**src/rtl/sched_pkg.sv**
```systemverilog
// Shared constants and types for the preemptive round-robin quantum scheduler.
package sched_pkg;

  localparam logic [1:0] CAUSE_NONE    = 2'd0;
  localparam logic [1:0] CAUSE_QUANTUM = 2'd1;
  localparam logic [1:0] CAUSE_IO      = 2'd2;
  localparam logic [1:0] CAUSE_END     = 2'd3;

  typedef enum logic [1:0] {
    IDLE = 2'd0,
    RUN  = 2'd1,
    REQ  = 2'd2
  } sched_state_t;

  // The saved PC lives in a parallel array because its width is a module parameter.
  typedef struct packed {
    logic valid;
    logic blocked;
  } proc_entry_t;

  function automatic int pid_width(input int n);
    return (n > 2) ? $clog2(n) : 1;
  endfunction

  function automatic int count_width(input int q);
    return (q > 1) ? $clog2(q) : 1;
  endfunction

endpackage

```
**src/rtl/rr_picker.sv**
```systemverilog
// Round-robin priority picker: first eligible index at or after start, wrapping
// modulo N, so the entry just before start is considered last.
module rr_picker #(
  parameter int N = 4,
  parameter int W = 2
) (
  input  logic [N-1:0] eligible,
  input  logic [W-1:0] start,
  output logic         valid,
  output logic [W-1:0] pid
);

  localparam int unsigned NU = N;

  function automatic logic [W-1:0] wrap_idx(input logic [W-1:0] base, input int unsigned off);
    int unsigned sum;
    sum = 32'(base) + off;
    sum = (sum >= NU) ? (sum - NU) : sum;
    return sum[W-1:0];
  endfunction

  // Scan N slots from start and latch the first eligible one.
  always_comb begin
    valid = 1'b0;
    pid   = {W{1'b0}};
    for (int unsigned i = 0; i < NU; i++) begin
      if (!valid && eligible[wrap_idx(start, i)]) begin
        valid = 1'b1;
        pid   = wrap_idx(start, i);
      end else begin
        pid = pid;
      end
    end
  end

endmodule

```
**src/rtl/quantum_scheduler.sv**
```systemverilog
// N-process preemptive round-robin scheduler: counts user retirements per slice,
// raises context-switch requests and keeps a saved-PC / ready table per process.
module quantum_scheduler
  import sched_pkg::*;
#(
  parameter int QUANTUM     = 5,
  parameter int PC_WIDTH    = 32,
  parameter int N_PROC      = 4,
  parameter int OS_PC_LIMIT = 300,
  localparam int PID_W      = pid_width(N_PROC)
) (
  input  logic                clock,
  input  logic                reset,
  input  logic [PC_WIDTH-1:0] pc,
  input  logic                instr_valid,
  input  logic                io_instr,
  input  logic                proc_end,
  input  logic                create_en,
  input  logic [PID_W-1:0]    create_pid,
  input  logic [PC_WIDTH-1:0] create_pc,
  input  logic                io_done,
  input  logic [PID_W-1:0]    io_done_pid,
  input  logic                ctx_ack,
  output logic                ctx_switch,
  output logic [1:0]          switch_cause,
  output logic [PC_WIDTH-1:0] saved_pc,
  output logic [PID_W-1:0]    saved_pid,
  output logic                next_valid,
  output logic [PID_W-1:0]    next_pid,
  output logic [PC_WIDTH-1:0] next_pc,
  output logic [PID_W-1:0]    current_pid
);

  localparam int                  CNT_W    = count_width(QUANTUM);
  localparam logic [CNT_W-1:0]    Q_LAST   = CNT_W'(QUANTUM - 1);
  localparam logic [PC_WIDTH-1:0] OS_LIMIT = PC_WIDTH'(OS_PC_LIMIT);
  localparam logic [PID_W-1:0]    LAST_PID = PID_W'(N_PROC - 1);

  sched_state_t        state_r;
  sched_state_t        state_s;
  logic [CNT_W-1:0]    cnt_r;
  logic [1:0]          cause_r;
  logic [PC_WIDTH-1:0] saved_pc_r;
  logic [PID_W-1:0]    saved_pid_r;
  logic [PID_W-1:0]    cur_pid_r;
  proc_entry_t         entry_r  [N_PROC];
  logic [PC_WIDTH-1:0] tbl_pc_r [N_PROC];

  logic                counted_s;
  logic                trigger_s;
  logic                ack_s;
  logic                take_s;
  logic [1:0]          cause_s;
  logic [PC_WIDTH-1:0] pc_inc_s;
  logic [N_PROC-1:0]   elig_s;
  logic [PID_W-1:0]    start_s;
  logic                pick_valid_s;
  logic [PID_W-1:0]    pick_pid_s;

  // Retirement qualification and switch trigger with end > I/O > quantum priority.
  always_comb begin
    pc_inc_s  = pc + PC_WIDTH'(1'b1);
    counted_s = (state_r == RUN) && instr_valid && (pc > OS_LIMIT);
    trigger_s = counted_s && (proc_end || io_instr || (cnt_r == Q_LAST));
    ack_s     = ctx_ack && ((state_r == IDLE) || (state_r == REQ));
    take_s    = ack_s && pick_valid_s;
    if (proc_end) begin
      cause_s = CAUSE_END;
    end else if (io_instr) begin
      cause_s = CAUSE_IO;
    end else begin
      cause_s = CAUSE_QUANTUM;
    end
  end

  // Eligibility mask and scan start just after the current process.
  always_comb begin
    elig_s = {N_PROC{1'b0}};
    for (int i = 0; i < N_PROC; i++) begin
      elig_s[i] = entry_r[i].valid && !entry_r[i].blocked;
    end
    if (cur_pid_r == LAST_PID) begin
      start_s = {PID_W{1'b0}};
    end else begin
      start_s = cur_pid_r + PID_W'(1'b1);
    end
  end

  rr_picker #(
    .N (N_PROC),
    .W (PID_W)
  ) u_picker (
    .eligible (elig_s),
    .start    (start_s),
    .valid    (pick_valid_s),
    .pid      (pick_pid_s)
  );

  // Next-state logic.
  always_comb begin
    state_s = state_r;
    case (state_r)
      IDLE: begin
        if (take_s) begin
          state_s = RUN;
        end else begin
          state_s = IDLE;
        end
      end
      RUN: begin
        if (trigger_s) begin
          state_s = REQ;
        end else begin
          state_s = RUN;
        end
      end
      REQ: begin
        if (!ack_s) begin
          state_s = REQ;
        end else if (pick_valid_s) begin
          state_s = RUN;
        end else begin
          state_s = IDLE;
        end
      end
      default: state_s = IDLE;
    endcase
  end

  // State register.
  always_ff @(posedge clock) begin
    if (reset) begin
      state_r <= IDLE;
    end else begin
      state_r <= state_s;
    end
  end

  // Slice counter, running pid and the switch record handed to the OS.
  always_ff @(posedge clock) begin
    if (reset) begin
      cnt_r       <= {CNT_W{1'b0}};
      cause_r     <= CAUSE_NONE;
      saved_pc_r  <= {PC_WIDTH{1'b0}};
      saved_pid_r <= {PID_W{1'b0}};
      cur_pid_r   <= {PID_W{1'b0}};
    end else if (trigger_s) begin
      cnt_r       <= {CNT_W{1'b0}};
      cause_r     <= cause_s;
      saved_pc_r  <= pc_inc_s;
      saved_pid_r <= cur_pid_r;
    end else if (counted_s) begin
      cnt_r <= cnt_r + CNT_W'(1'b1);
    end else if (ack_s) begin
      cause_r <= CAUSE_NONE;
      if (take_s) begin
        cur_pid_r <= pick_pid_s;
        cnt_r     <= {CNT_W{1'b0}};
      end else begin
        cur_pid_r <= cur_pid_r;
      end
    end else begin
      cnt_r <= cnt_r;
    end
  end

  // Process table; a trigger owns the current entry, create beats io_done.
  always_ff @(posedge clock) begin
    if (reset) begin
      for (int i = 0; i < N_PROC; i++) begin
        entry_r[i]  <= '{valid: 1'b0, blocked: 1'b0};
        tbl_pc_r[i] <= {PC_WIDTH{1'b0}};
      end
    end else begin
      for (int i = 0; i < N_PROC; i++) begin
        if (trigger_s && (cur_pid_r == PID_W'(i))) begin
          case (cause_s)
            CAUSE_END: entry_r[i].valid <= 1'b0;
            CAUSE_IO: begin
              entry_r[i].blocked <= 1'b1;
              tbl_pc_r[i]        <= pc_inc_s;
            end
            default: tbl_pc_r[i] <= pc_inc_s;
          endcase
        end else if (create_en && (create_pid == PID_W'(i)) &&
                     !((state_r == RUN) && (cur_pid_r == PID_W'(i)))) begin
          entry_r[i]  <= '{valid: 1'b1, blocked: 1'b0};
          tbl_pc_r[i] <= create_pc;
        end else if (io_done && (io_done_pid == PID_W'(i)) && entry_r[i].valid) begin
          entry_r[i].blocked <= 1'b0;
        end else begin
          entry_r[i] <= entry_r[i];
        end
      end
    end
  end

  assign ctx_switch   = (state_r == REQ);
  assign switch_cause = cause_r;
  assign saved_pc     = saved_pc_r;
  assign saved_pid    = saved_pid_r;
  assign current_pid  = cur_pid_r;
  assign next_valid   = pick_valid_s;
  assign next_pid     = pick_pid_s;
  assign next_pc      = pick_valid_s ? tbl_pc_r[pick_pid_s] : {PC_WIDTH{1'b0}};

endmodule

```
**config.mk**
```make
export PLATFORM = ihp-sg13g2
export DESIGN_NAME = quantum_scheduler
export DESIGN_NICKNAME = d
export VERILOG_FILES = /design/src/rtl/sched_pkg.sv /design/src/rtl/rr_picker.sv /design/src/rtl/quantum_scheduler.sv
export SDC_FILE = /design/constraint.sdc
export NUM_CORES = 1
export LEC_CHECK = 0
export ABC_AREA = 1
export ABC_CLOCK_PERIOD_IN_PS = 3100
export BUFFER_PORTS_ARGS = -buffer_cell sg13g2_buf_2
export CAP_MARGIN = 20
export CORE_MARGIN = 24
export CORE_UTILIZATION = 50
export DETAILED_ROUTE_END_ITERATION = 6
export HOLD_SLACK_MARGIN = 0.06
export PLACE_DENSITY = 0.72
export SYNTH_ARGS = -nofsm -noshare
export SYNTH_HDL_FRONTEND = slang
export SYNTH_HIERARCHICAL = 1
export SYNTH_SLANG_ARGS = --single-unit
```
**constraint.sdc**
```tcl
create_clock -name clock -period 3.1 [get_ports clock]
set_clock_uncertainty 0.05 [all_clocks]
set_input_delay 0.31 -clock clock [delete_from_list [all_inputs] [get_ports clock]]
set_output_delay 0.31 -clock clock [all_outputs]
set_load 0.02 [all_outputs]
```
# == Word level (Yosys, flattened, before mapping) ==
# Memory sizes are Yosys's and may differ from the RTL's.
# Cells that the tools add are included.
# classes
add_sub_neg,10
magnitude_cmp,9
eq_ne,15
n_mux,172
n_bitwise,42
n_reduce_logical,62
# op_table
op,n
$mux 32,13
$mux 1,135
$or 1x1->1,40
$logic_and 1x1->1,36
$add 32x1->32 const B,1
$gt 32x9->1 const B,1
$mux 2,16
$eq 2x2->1 const B,9
$lt 2x3->1 const B,4
$logic_not 1->1,11
$ge 3x3->1 const B,3
$mux 3,3
$bmux 1 s2,4
$eq 2x1->1 const B,4
$logic_not 2->1,4
$sub 2x1->2 const B,4
$add 2x2->3 const B,2
$pmux 2 s3,1
$reduce_bool 2->1,3
$reduce_and 2->1,2
$reduce_and 4->1,1
$reduce_or 2->1,2
$add 2x1->3 const B,1
$add 3x1->3 const B,1
6 further kinds,9
# totals
regBits,43
ram_bits,136
input_bits,76
output_inout_bits,74
word_cells,318
mem_count,2
# memory_table
name,depth,word_bits,rd,rd_clocked_by_memory_dff,write_ports,line_no,text
tbl_pc_r,4,32,1,0,4,quantum_scheduler.sv:47,logic [PC_WIDTH-1:0] tbl_pc_r [N_PROC];
entry_r,4,2,4,0,4,quantum_scheduler.sv:46,proc_entry_t entry_r [N_PROC];

# == Depth between registers and ports, before layout ==
# Gate-level depths: netlist of the first run.
# depth
word_depth,20
ltp_mapped,17
ltp_nobuf,14

# == Hierarchy ==
# The synthesis of the first run kept the hierarchy.
# by_module_without_submodules
module,n_inst,cells_per_inst,area_each_um2,seq_area_each_um2
quantum_scheduler,1,1186,17320.9,8769.0
rr_picker,1,51,495.3,0.0

# == Least setup slack after synthesis of the first run ==
# Ideal clock, no wire load.
# synth_path
kind,register to output
from,"register cur_pid_r[1], in the netlist current_pid[1]"
to,output port next_pc[13]
arrival_ns,2.024
required_ns,2.740
slack_ns,0.716
stages_incl_launch_ff,15
path_buffers,4
path_cell_list,dfrbpq_1 -> buf_1 -> xor2_1 -> xnor2_1 -> nand2_2 -> nand2_2 -> nor2_2 -> nand2_1 -> nand3_1 -> buf_1 -> inv_1 -> buf_1 -> buf_1 -> nand3_1 -> a21oi_1
# synth_between
elab_chain_cells,18
word_cells_on_any_way,42
cone_classes,add/sub: 8; order compare: 4; eq/ne: 1; mux: 22; reduce/logical: 6; memory: 1
# synth_rtl
item,line_no,text
"start, declared",quantum_scheduler.sv:45,logic [PID_W-1:0] cur_pid_r;
"start signal, assigned",quantum_scheduler.sv:146,cur_pid_r <= {PID_W{1'b0}};
"start signal, assigned",quantum_scheduler.sv:157,cur_pid_r <= pick_pid_s;
"start signal, assigned",quantum_scheduler.sv:160,cur_pid_r <= cur_pid_r;
$add 2x1->2 or $eq 2x2->1 (tied branches),"quantum_scheduler.sv:85, quantum_scheduler.sv:82",
$mux 2 (*),quantum_scheduler.sv:82,if (cur_pid_r == LAST_PID) begin
named net start_s[1],quantum_scheduler.sv:56,logic [PID_W-1:0] start_s;
"parallel branches: the longest is 13 deep, another holds $add 2x1->3",-,
$mux 2 (*),rr_picker.sv:27,"if (!valid && eligible[wrap_idx(start, i)]) begin"
named net next_pid[1],quantum_scheduler.sv:29,"output logic [PID_W-1:0] next_pid,"
$mem_v2 4x32 (*),-,
$mux 32 (*),quantum_scheduler.sv:205,assign next_pc = pick_valid_s ? tbl_pc_r[pick_pid_s] : {PC_WIDTH{1'b0}};
"end, declared",quantum_scheduler.sv:30,"output logic [PC_WIDTH-1:0] next_pc,"
# Mark *: on every way through the listed nets, which the timed path passes. The select of a mux whose other input is x is not followed.

# == Final worst setup path of the first run ==
# layout_path
from,"register cur_pid_r[0], in the netlist current_pid[0]"
to,output port next_pc[19]
# layout_between
elab_chain_cells,18
word_cells_on_any_way,42
cone_classes,add/sub: 8; order compare: 4; eq/ne: 1; mux: 22; reduce/logical: 6; memory: 1
# layout_rtl
item,line_no
$add 2x1->2 or $eq 2x2->1 (tied branches),"quantum_scheduler.sv:85, quantum_scheduler.sv:82"
$mux 2 (*),quantum_scheduler.sv:82
named net start_s[0],quantum_scheduler.sv:56
"parallel branches: the longest is 15 deep, another holds $add 2x1->3",-
$mux 32 (*),quantum_scheduler.sv:205
# Marked as above.

==> impl_metrics.yaml, run 1 <==
routing:
  wl_per_cell_um: 27.9
  remaining_drc_errors: 0
  dr.pass1.iters: 4
  via_per_inst: 5.88
  final_antenna_net_count: 0
  drt_iter0_markers: 567
  vias: 9732
  wirelength_um: 46100
worst_hold_path:
  whs_path_depth: 3
  worstHoldPathType: "input port to flip-flop"
clock_tree:
  cts_root_buf: "buf_8"
  clk_path_buf_depth: 3
  numCtsBuffers: 49
  cts_tree: "built"
  clkLatencyLatePin_ps: 370
  path_clk_slew_ps: 30
  htreeDepth: 5
  cts_num_sinks: 179
setup_path:
  arrival_ps: 2540
  endpoint_kind: "output port"
  r2r_cells: 14
  critPathMaxFanout: 8
  crit_required_ps: 2740
  path_class: "flip-flop to output port"
  startpoint_type: "flip-flop"
sta:
  fmax_ghz: 0.345
  hold_ws_ps: 89.0
  maxSlewViolCount: 0
  tightestPinTransition_ps: 718
  setup_viol: 0
  drv_fanout: 1
  rsz0062_at_grt: "false"
  fin_crit_ps: 2900
  hold_viol: 0
  slew_headroom_pct: 71.4
  worst_slack_ps: 204
  fin_setup_tns_ps: 0
  post-route-period-util_pct: 93.4
synthesis:
  synth-seq-cells: 179
  synth_ff_type: "dfrbpq_1"
  synth_warnings: 4
  synth_cell_type_count: 30
  yosysSeqAreaShare_pct: 49.2
  synthCells: 1237
  synth_area_mm2: 0.0178
  synth_area_per_cell_um2: 14.4
die:
  core.rowCount: 49
  ios: 150
  die-width_um: 237
  taps: 0
  coreArea_mm2: 0.0349
  start_util_pct: 51.0
  die_h_um: 237
  die_area_mm2: 0.0561
final_layout:
  fill_cells: 1859
  syn_to_final_growth_pct: 24.7
  final_nets: 1721
  diodes: 0
  layout_commonest_cell: "nand2_1"
  drive_gt1_share_pct: 14.2
  most-common-layout-cells: "nand2_1, dfrbpq_1, tiehi, buf_2, inv_1"
place:
  routabilityCongestion: 0.520
  hpwlAfterDp_um: 36600
  port_buffers: 149
  place_ws_ps: 260
power_and_ir_drop:
  peakVddDrop_uv: 12000
  p_per_area_mw_per_mm2: 334
  p_total_mw: 7.42
  leakagePower_nw: 903
global_route:
  top_usage_layer: "Metal2"
  grt_antenna_before_repair: 0
  grt_max_degree: 17
  metal2_usage_pct: 26.7
  grt_pass1_vias: 9846
  use_metal4_pct: 0.666
  overflow: 0
  grt_pass1_wl_um: 69200
  grt_usage_pct: 10.8
  use_metal3_pct: 16.9
status:
  status: "finished, violations left"
  violations: "fanout limit"
flow_run:
  max_cap_violations: 0
report_power, final:
part / switching [mW] / internal [mW] / total, mW
sequential: 0.0479 / 3.30 / 3.35
combinational: 1.19 / 0.576 / 1.77
clock: 0.762 / 1.54 / 2.31
Yosys cell counts, drive strengths merged (12+ instances only):
cell type	n	area share, %
a21o	14	1.0
a21oi	92	4.7
a221oi	24	2.0
a22oi	80	4.9
buf	81	3.7
dfrbpq	179	49
inv	145	4.5
nand2	220	9.2
nand2b	48	2.5
nand3	83	4.2
nand4	12	0.73
nor2	64	2.7
nor3	12	0.73
o21ai	154	7.8
xnor2	12	0.98
registers in the layout (all words and copies together), names as in the netlist:
signal,flops
switch_cause,2
saved_pid,2
saved_pc,32
cnt_r,3
state_r,2
entry_r,8
tbl_pc_r,128
current_pid,2
per-layer routing:
| layer | share of wire [%] | up-vias | wire length [um] |
|---|---|---|---|
| Metal5 | 0 | - | 0 |
| Metal4 | 5.3 | 2 | 2440 |
| Metal3 | 44 | 314 | 20500 |
| Metal2 | 50 | 4446 | 23200 |
| Metal1 | - | 4970 | - |
logic make-up after synthesis:
| family | share of synthesized area (%) |
|---|---|
| buf+inv | 8.25 |
| flops | 49.2 |
| xor+xnor | 1.22 |
| simple gates | 20.9 |
| compound gates | 20.4 |
| other cells | 0.0407 |
per-stage QoR:
step           cell area, um2  std cells  utilization (%)
2_1_floorplan           19100       1415                -
3_3_place_gp            20600       1590             59.0
3_5_place_dp            20600       1590             59.0
4_1_cts                 22200       1654             63.6
5_1_grt                 22200       1656             63.6
6_report                22200       1656             63.6
final cells by class:
cell class | count | area, um2 | share of cell area [%]
Clock buffer | 49 | 1500 | 6.77
Clock inverter | 13 | 70.8 | 0.318
Inverter | 145 | 806 | 3.62
Multi-Input combinational cell | 831 | 7570 | 34.1
Sequential cell | 179 | 8770 | 39.5
Tie cell | 179 | 1300 | 5.85
Timing Repair Buffer | 260 | 2200 | 9.91
what timing repair did:
action,4_1_cts,5_1_grt
hold buffers,2,0
setup buffers,0,2
endpoints found under the hold margin,3,0
resized for setup,0,2
endpoints found under the setup margin,0,22
worst paths after layout:
| check | endpoint | start | slack, ps |
|---|---|---|---|
| worst max-delay path | next_pc[19] | current_pid[0] | 200 |
| worst min-delay path | entry_r[3][0] | io_instr | 90 |
| worst max register to register | tbl_pc_r[2][30] | state_r[0] | 500 |
| worst min register to register | saved_pc[5] | saved_pc[5] | 230 |
worst max-delay path, stage by stage, from the launching register on:
cell and delay [ps]:
dfrbpq_1 280, inv_2 170, buf_1 150, nand2_1 60, nand2_2 70, nor2_2 120, nand2_2 70, nand2_2 40
nand2_2 50, a21oi_2 220, inv_2 170, buf_1 170, buf_1 180, nand2b_1 70, nand3_1 90, a21oi_1 110
buf_2 130
Power figures use the tool's default switching activity.
==> run 2: changes to the inputs <==
--- a/config.mk
+++ b/config.mk
@@ -11,6 +11,7 @@
 export CAP_MARGIN = 20
 export CORE_MARGIN = 24
 export CORE_UTILIZATION = 50
+export CTS_BUF_LIST = sg13g2_buf_8
 export DETAILED_ROUTE_END_ITERATION = 6
 export HOLD_SLACK_MARGIN = 0.06
 export PLACE_DENSITY = 0.72
==> run 2 against run 1 <==
  * The flow still finishes with violations (fanout limit)
  * Register-to-register slack gained 70 ps
  * Cell count decreased by 0.12%
  * Worst setup slack improved by 39 ps
  * Wire length fell by 0.29%
  * Core utilization is 1.1 points lower
  * Sequential power hardly changed
  * Largest power group unchanged
==> impl_metrics.yaml, run 2 (same netlist as run 1, synthesis figures left out) <==
final_layout:
  drive_gt1_share_pct: 14.1
  largest_reg_flops: 128
  diodes: 0
  final_nets: 1719
  most-common-layout-cells: "nand2_1, dfrbpq_1, tiehi, inv_1, buf_2"
  regMostFlops: "tbl_pc_r"
  multi_input_area_mm2: 0.00757
  layout_commonest_cell: "nand2_1"
  layoutNonFillerInstCount: 1654
  syn_to_final_growth_pct: 22.6
  finish.utilization_pct: 62.5
  design_area_mm2: 0.0218
  final-seq-area_mm2: 0.00877
  fill_cells: 1904
setup_path:
  critPathMaxFanout: 8
  crit_start: "current_pid[0]"
  path_class: "flip-flop to output port"
  slowest_delay_ps: 270
  path_depth: 16
  r2r_setup_slack_ps: 570
  r2r_cells: 14
  arrival_ps: 2500
  crit_chain: "inv_2 > buf_1 > nand2_1 > nand2_2 > nor2_2 > nand2_2 > nand2_2 > nand2_2 > a21oi_2 > inv_1 > buf_4 > buf_1 > nand2b_1 > nand3_1 > a21oi_1 > buf_2"
  endpoint_kind: "output port"
  path_common_cell: "nand2_2"
  r2r_end: "tbl_pc_r[2][30]"
  cp.buffers_inverters: 6
  slowest_stage: "dfrbpq_1"
  cpLargestDelayFamily: "buffers and inverters"
  crit_path_end: "next_pc[24]"
  startpoint_type: "flip-flop"
  worstReg2RegStart: "state_r[0]"
  crit_required_ps: 2740
clock_tree:
  numCtsBuffers: 49
  path_clk_slew_ps: 30
  htreeDepth: 5
  cts_num_sinks: 179
  cts_root_buf: "buf_8"
  hold_buffers: 0
  cts_tree: "built"
  clk_path_buf_depth: 3
  clkLatencyLatePin_ps: 310
place:
  routabilityCongestion: 0.520
  postPlaceCellArea_mm2: 0.0206
  place_ws_ps: 260
  placedCellCount: 1590
  port_buffers: 149
  hpwlAfterDp_um: 36600
power_and_ir_drop:
  combPwrFrac_pct: 25.3
  pwr-share-clk_pct: 26.8
  p_total_mw: 6.97
  switchingPower_mw: 1.93
  seqPwrFrac_pct: 48.0
  sw_frac_of_total_pct: 27.7
  p_per_area_mw_per_mm2: 319
  peakVddDrop_uv: 9530
  leakagePower_nw: 912
  p_int_mw: 5.04
die:
  ios: 150
  die_h_um: 237
  core.rowCount: 49
  die_area_mm2: 0.0561
  start_util_pct: 51.0
  taps: 0
  die-width_um: 237
  coreArea_mm2: 0.0349
flow_run:
  max_cap_violations: 0
routing:
  vias: 9689
  remaining_drc_errors: 0
  final_antenna_net_count: 0
  wirelength_um: 46000
  dr.pass1.iters: 4
  drt_iter0_markers: 584
  wl_per_cell_um: 27.8
  via_per_inst: 5.86
sta:
  worst_slack_ps: 244
  rsz0062_at_grt: "false"
  hold_ws_ps: 134
  slew_headroom_pct: 70.5
  fmax_ghz: 0.350
  setup_viol: 0
  drv_fanout: 1
  fin_setup_tns_ps: 0
  maxSlewViolCount: 0
  hold_viol: 0
  fin_crit_ps: 2860
  post-route-period-util_pct: 92.1
  tightestPinTransition_ps: 739
global_route:
  overflow: 0
  use_metal3_pct: 17.0
  grt_pass1_vias: 9812
  use_metal4_pct: 0.345
  top_usage_layer: "Metal2"
  metal2_usage_pct: 26.9
  grt_antenna_before_repair: 0
  grt_pass1_wl_um: 69100
  grt_max_degree: 17
  grt_usage_pct: 10.8
status:
  violations: "fanout limit"
  status: "finished, violations left"
worst_hold_path:
  hp-start: "reset"
  worstHoldPathType: "input port to flip-flop"
-- run 2: cell count changes in the layout (fill, tap and decap cells not counted) --
cell and change:
buf_16 -16, buf_2 -1, inv_2 -1, dlygate4sd3_1 -2, buf_1 +1, buf_8 +16
inv_1 +1
-- run 2: metal layers --
metal / vias up / routed length [um]
Metal3: 288 / 20400
Metal4: 4 / 1960
Metal1: 4963 / -
Metal5: - / 12
Metal2: 4434 / 23600
-- run 2: area by class of cell --
cell class	count	share of cell area, %
Inverter	145	3.68
Timing Repair Buffer	258	9.93
Multi-Input combinational cell	831	34.7
Clock buffer	49	5.29
Tie cell	179	5.95
Sequential cell	179	40.2
Clock inverter	13	0.324
-- run 2: worst register-to-register path, delay by kind of cell (launching register included) --
family / cells / stage delay, ps
AOI/OAI and AO/OA: 2 / 370
DFF: 1 / 180
buffers and inverters: 5 / 730
and+or+nand+nor: 7 / 1080
-- run 2: how the worst min path moves through the flow --
stage                                 end  slack (ps)  cells after the start
after floorplan             entry_r[1][0]         220                      2
after global placement        saved_pc[2]         230                      2
after detailed placement      saved_pc[5]         230                      2
after CTS                 switch_cause[0]         120                      2
after global routing      switch_cause[0]         100                      2
final                     switch_cause[0]         130                      2
-- run 2: what timing repair did --
| action | in CTS | in global routing |
|---|---|---|
| setup buffers | 0 | 2 |
| endpoints found under the hold margin | 0 | 0 |
| setup endpoints to repair | 0 | 14 |
| resized for setup | 0 | 1 |
-- run 2: power groups by stage --
stage / Combinational (mW) / Sequential [mW] / Clock, mW
2_1_floorplan: 1.07 / 3.37 / 0
3_3_place_gp: 1.72 / 3.37 / 0
3_5_place_dp: 1.75 / 3.37 / 0
4_1_cts: 1.76 / 3.34 / 1.87
5_1_grt: 1.93 / 3.35 / 1.97
6_report: 1.76 / 3.35 / 1.86
==> run 3: changes to the inputs <==
--- a/config.mk
+++ b/config.mk
@@ -10,11 +10,11 @@
 export BUFFER_PORTS_ARGS = -buffer_cell sg13g2_buf_2
 export CAP_MARGIN = 20
 export CORE_MARGIN = 24
-export CORE_UTILIZATION = 50
+export CORE_UTILIZATION = 64
 export CTS_BUF_LIST = sg13g2_buf_8
 export DETAILED_ROUTE_END_ITERATION = 6
 export HOLD_SLACK_MARGIN = 0.06
-export PLACE_DENSITY = 0.72
+export PLACE_DENSITY = 0.9
 export SYNTH_ARGS = -nofsm -noshare
 export SYNTH_HDL_FRONTEND = slang
 export SYNTH_HIERARCHICAL = 1
==> run 3 against run 2 <==
  * The flow still finishes with violations (fanout limit)
  * Global-route usage grew 2.5 points
  * Clock power barely moved
  * Flip-flop and latch count is the same
  * Register-to-register slack better by 100 ps
  * Via count grew 6.1%
  * Combinational power is essentially flat
==> impl_metrics.yaml, run 3 (same netlist as run 1, synthesis figures left out) <==
setup_path:
  path_common_cell: "nand2_2"
  endpoint_kind: "output port"
  startpoint_type: "flip-flop"
  slowest_stage: "dfrbpq_1"
  path_class: "flip-flop to output port"
  arrival_ps: 2550
  critPathMaxFanout: 8
  r2r_setup_slack_ps: 670
  crit_required_ps: 2740
  crit_chain: "inv_2 > buf_1 > nand2_1 > nand2_2 > nor2_2 > nand2_2 > nand2_2 > nand2_2 > a21oi_2 > buf_4 > buf_1 > buf_1 > buf_2 > o21ai_1 > a21o_1 > a21oi_1 > buf_2"
  slowest_delay_ps: 260
final_layout:
  most-common-layout-cells: "nand2_1, dfrbpq_1, tiehi, buf_2, inv_1"
  layoutNonFillerInstCount: 1661
  largest_reg_flops: 128
  drive_gt1_share_pct: 14.3
  regMostFlops: "tbl_pc_r"
  syn_to_final_growth_pct: 22.9
  final_nets: 1726
  diodes: 0
  layout_commonest_cell: "nand2_1"
routing:
  wl_per_cell_um: 28.0
  vias: 10300
  drt_iter0_markers: 815
  remaining_drc_errors: 0
  wirelength_um: 46600
  dr.pass1.iters: 7
  via_per_inst: 6.19
  final_antenna_net_count: 0
sta:
  rsz0062_at_grt: "false"
  drv_fanout: 1
  maxSlewViolCount: 0
  hold_viol: 0
  slew_headroom_pct: 82.2
  fin_crit_ps: 2910
  fin_setup_tns_ps: 0
  tightestPinTransition_ps: 446
  fmax_ghz: 0.344
  setup_viol: 0
  post-route-period-util_pct: 93.8
place:
  placedCellCount: 1596
  port_buffers: 149
  routabilityCongestion: 0.559
  hpwlAfterDp_um: 36700
flow_run:
  max_cap_violations: 0
die:
  coreArea_mm2: 0.0271
  ios: 150
  die-width_um: 215
  core.rowCount: 43
  die_area_mm2: 0.0462
  start_util_pct: 65.8
  taps: 0
  die_h_um: 215
clock_tree:
  cts_num_sinks: 179
  numCtsBuffers: 49
  clkLatencyLatePin_ps: 310
  cts_tree: "built"
  clk_path_buf_depth: 3
  path_clk_slew_ps: 30
  cts_root_buf: "buf_8"
  htreeDepth: 5
power_and_ir_drop:
  peakVddDrop_uv: 5540
  p_per_area_mw_per_mm2: 319
  p_total_mw: 6.99
  leakagePower_nw: 459
status:
  violations: "fanout limit"
  status: "finished, violations left"
global_route:
  grt_pass1_vias: 9976
  grt_usage_pct: 13.3
  grt_antenna_before_repair: 0
  grt_pass1_wl_um: 69900
  grt_max_degree: 17
  overflow: 0
worst_hold_path:
  worstHoldPathType: "input port to flip-flop"
==> run 3: report_power, final <==
group / switching (mW) / internal [mW]
Combinational: 1.20 / 0.577
Sequential: 0.0488 / 3.30
Clock: 0.700 / 1.17
==> run 3: layer usage <==
metal   vias to the layer above  routed length [um]  global-route usage (%)
Metal1                     4986                   -                       -
Metal2                     4616               22600                    34.0
Metal3                      666               19400                    19.9
Metal4                       16                4490                   0.772
Metal5                        -                  93                       0
==> run 3: timing repair <==
| item | in CTS | in global routing |
|---|---|---|
| gates resized for setup | 0 | 6 |
| setup buffers | 0 | 3 |
| hold buffers | 0 | 0 |
| endpoints found under the hold margin | 0 | 0 |
| setup endpoints to repair | 0 | 11 |
==> run 3: metrics by stage <==
step	hold slack, ps	utilization (%)	area (um2)	setup slack [ps]
2_1_floorplan	218	-	19100	716
4_1_cts	127	80.7	21900	76.8
5_1_grt	120	80.9	21900	25.3
6_report	142	80.9	21900	192
3_5_place_dp	234	76.2	20600	412
3_3_place_gp	230	76.2	20600	494
==> run 3: area by class of cell <==
class | count | area [um2]
sequential | 179 | 8770
timing repair buffer | 265 | 2220
multi-input combinational | 831 | 7570
inverter | 145 | 806
fill | 1106 | 5180
clock inverter | 13 | 70.8
tie | 179 | 1300
clock buffer | 49 | 1160
==> run 3: final timing paths <==
check | startpoint | to | depth (start not counted)
worst max-delay path | current_pid[0] | next_pc[7] | 17
worst min-delay path | pc[0] | saved_pc[0] | 2
worst max register to register | state_r[0] | tbl_pc_r[1][21] | 13
worst min register to register | saved_pc[24] | saved_pc[24] | 2
==> run 3: critical path, delay by kind of cell, from the launching register on <==
| family | cells | cell delay [ps] |
|---|---|---|
| buffers and inverters | 7 | 1120 |
| flip-flops | 1 | 260 |
| AO/OA/AOI/OAI | 4 | 440 |
| AND/OR/NAND/NOR | 6 | 430 |
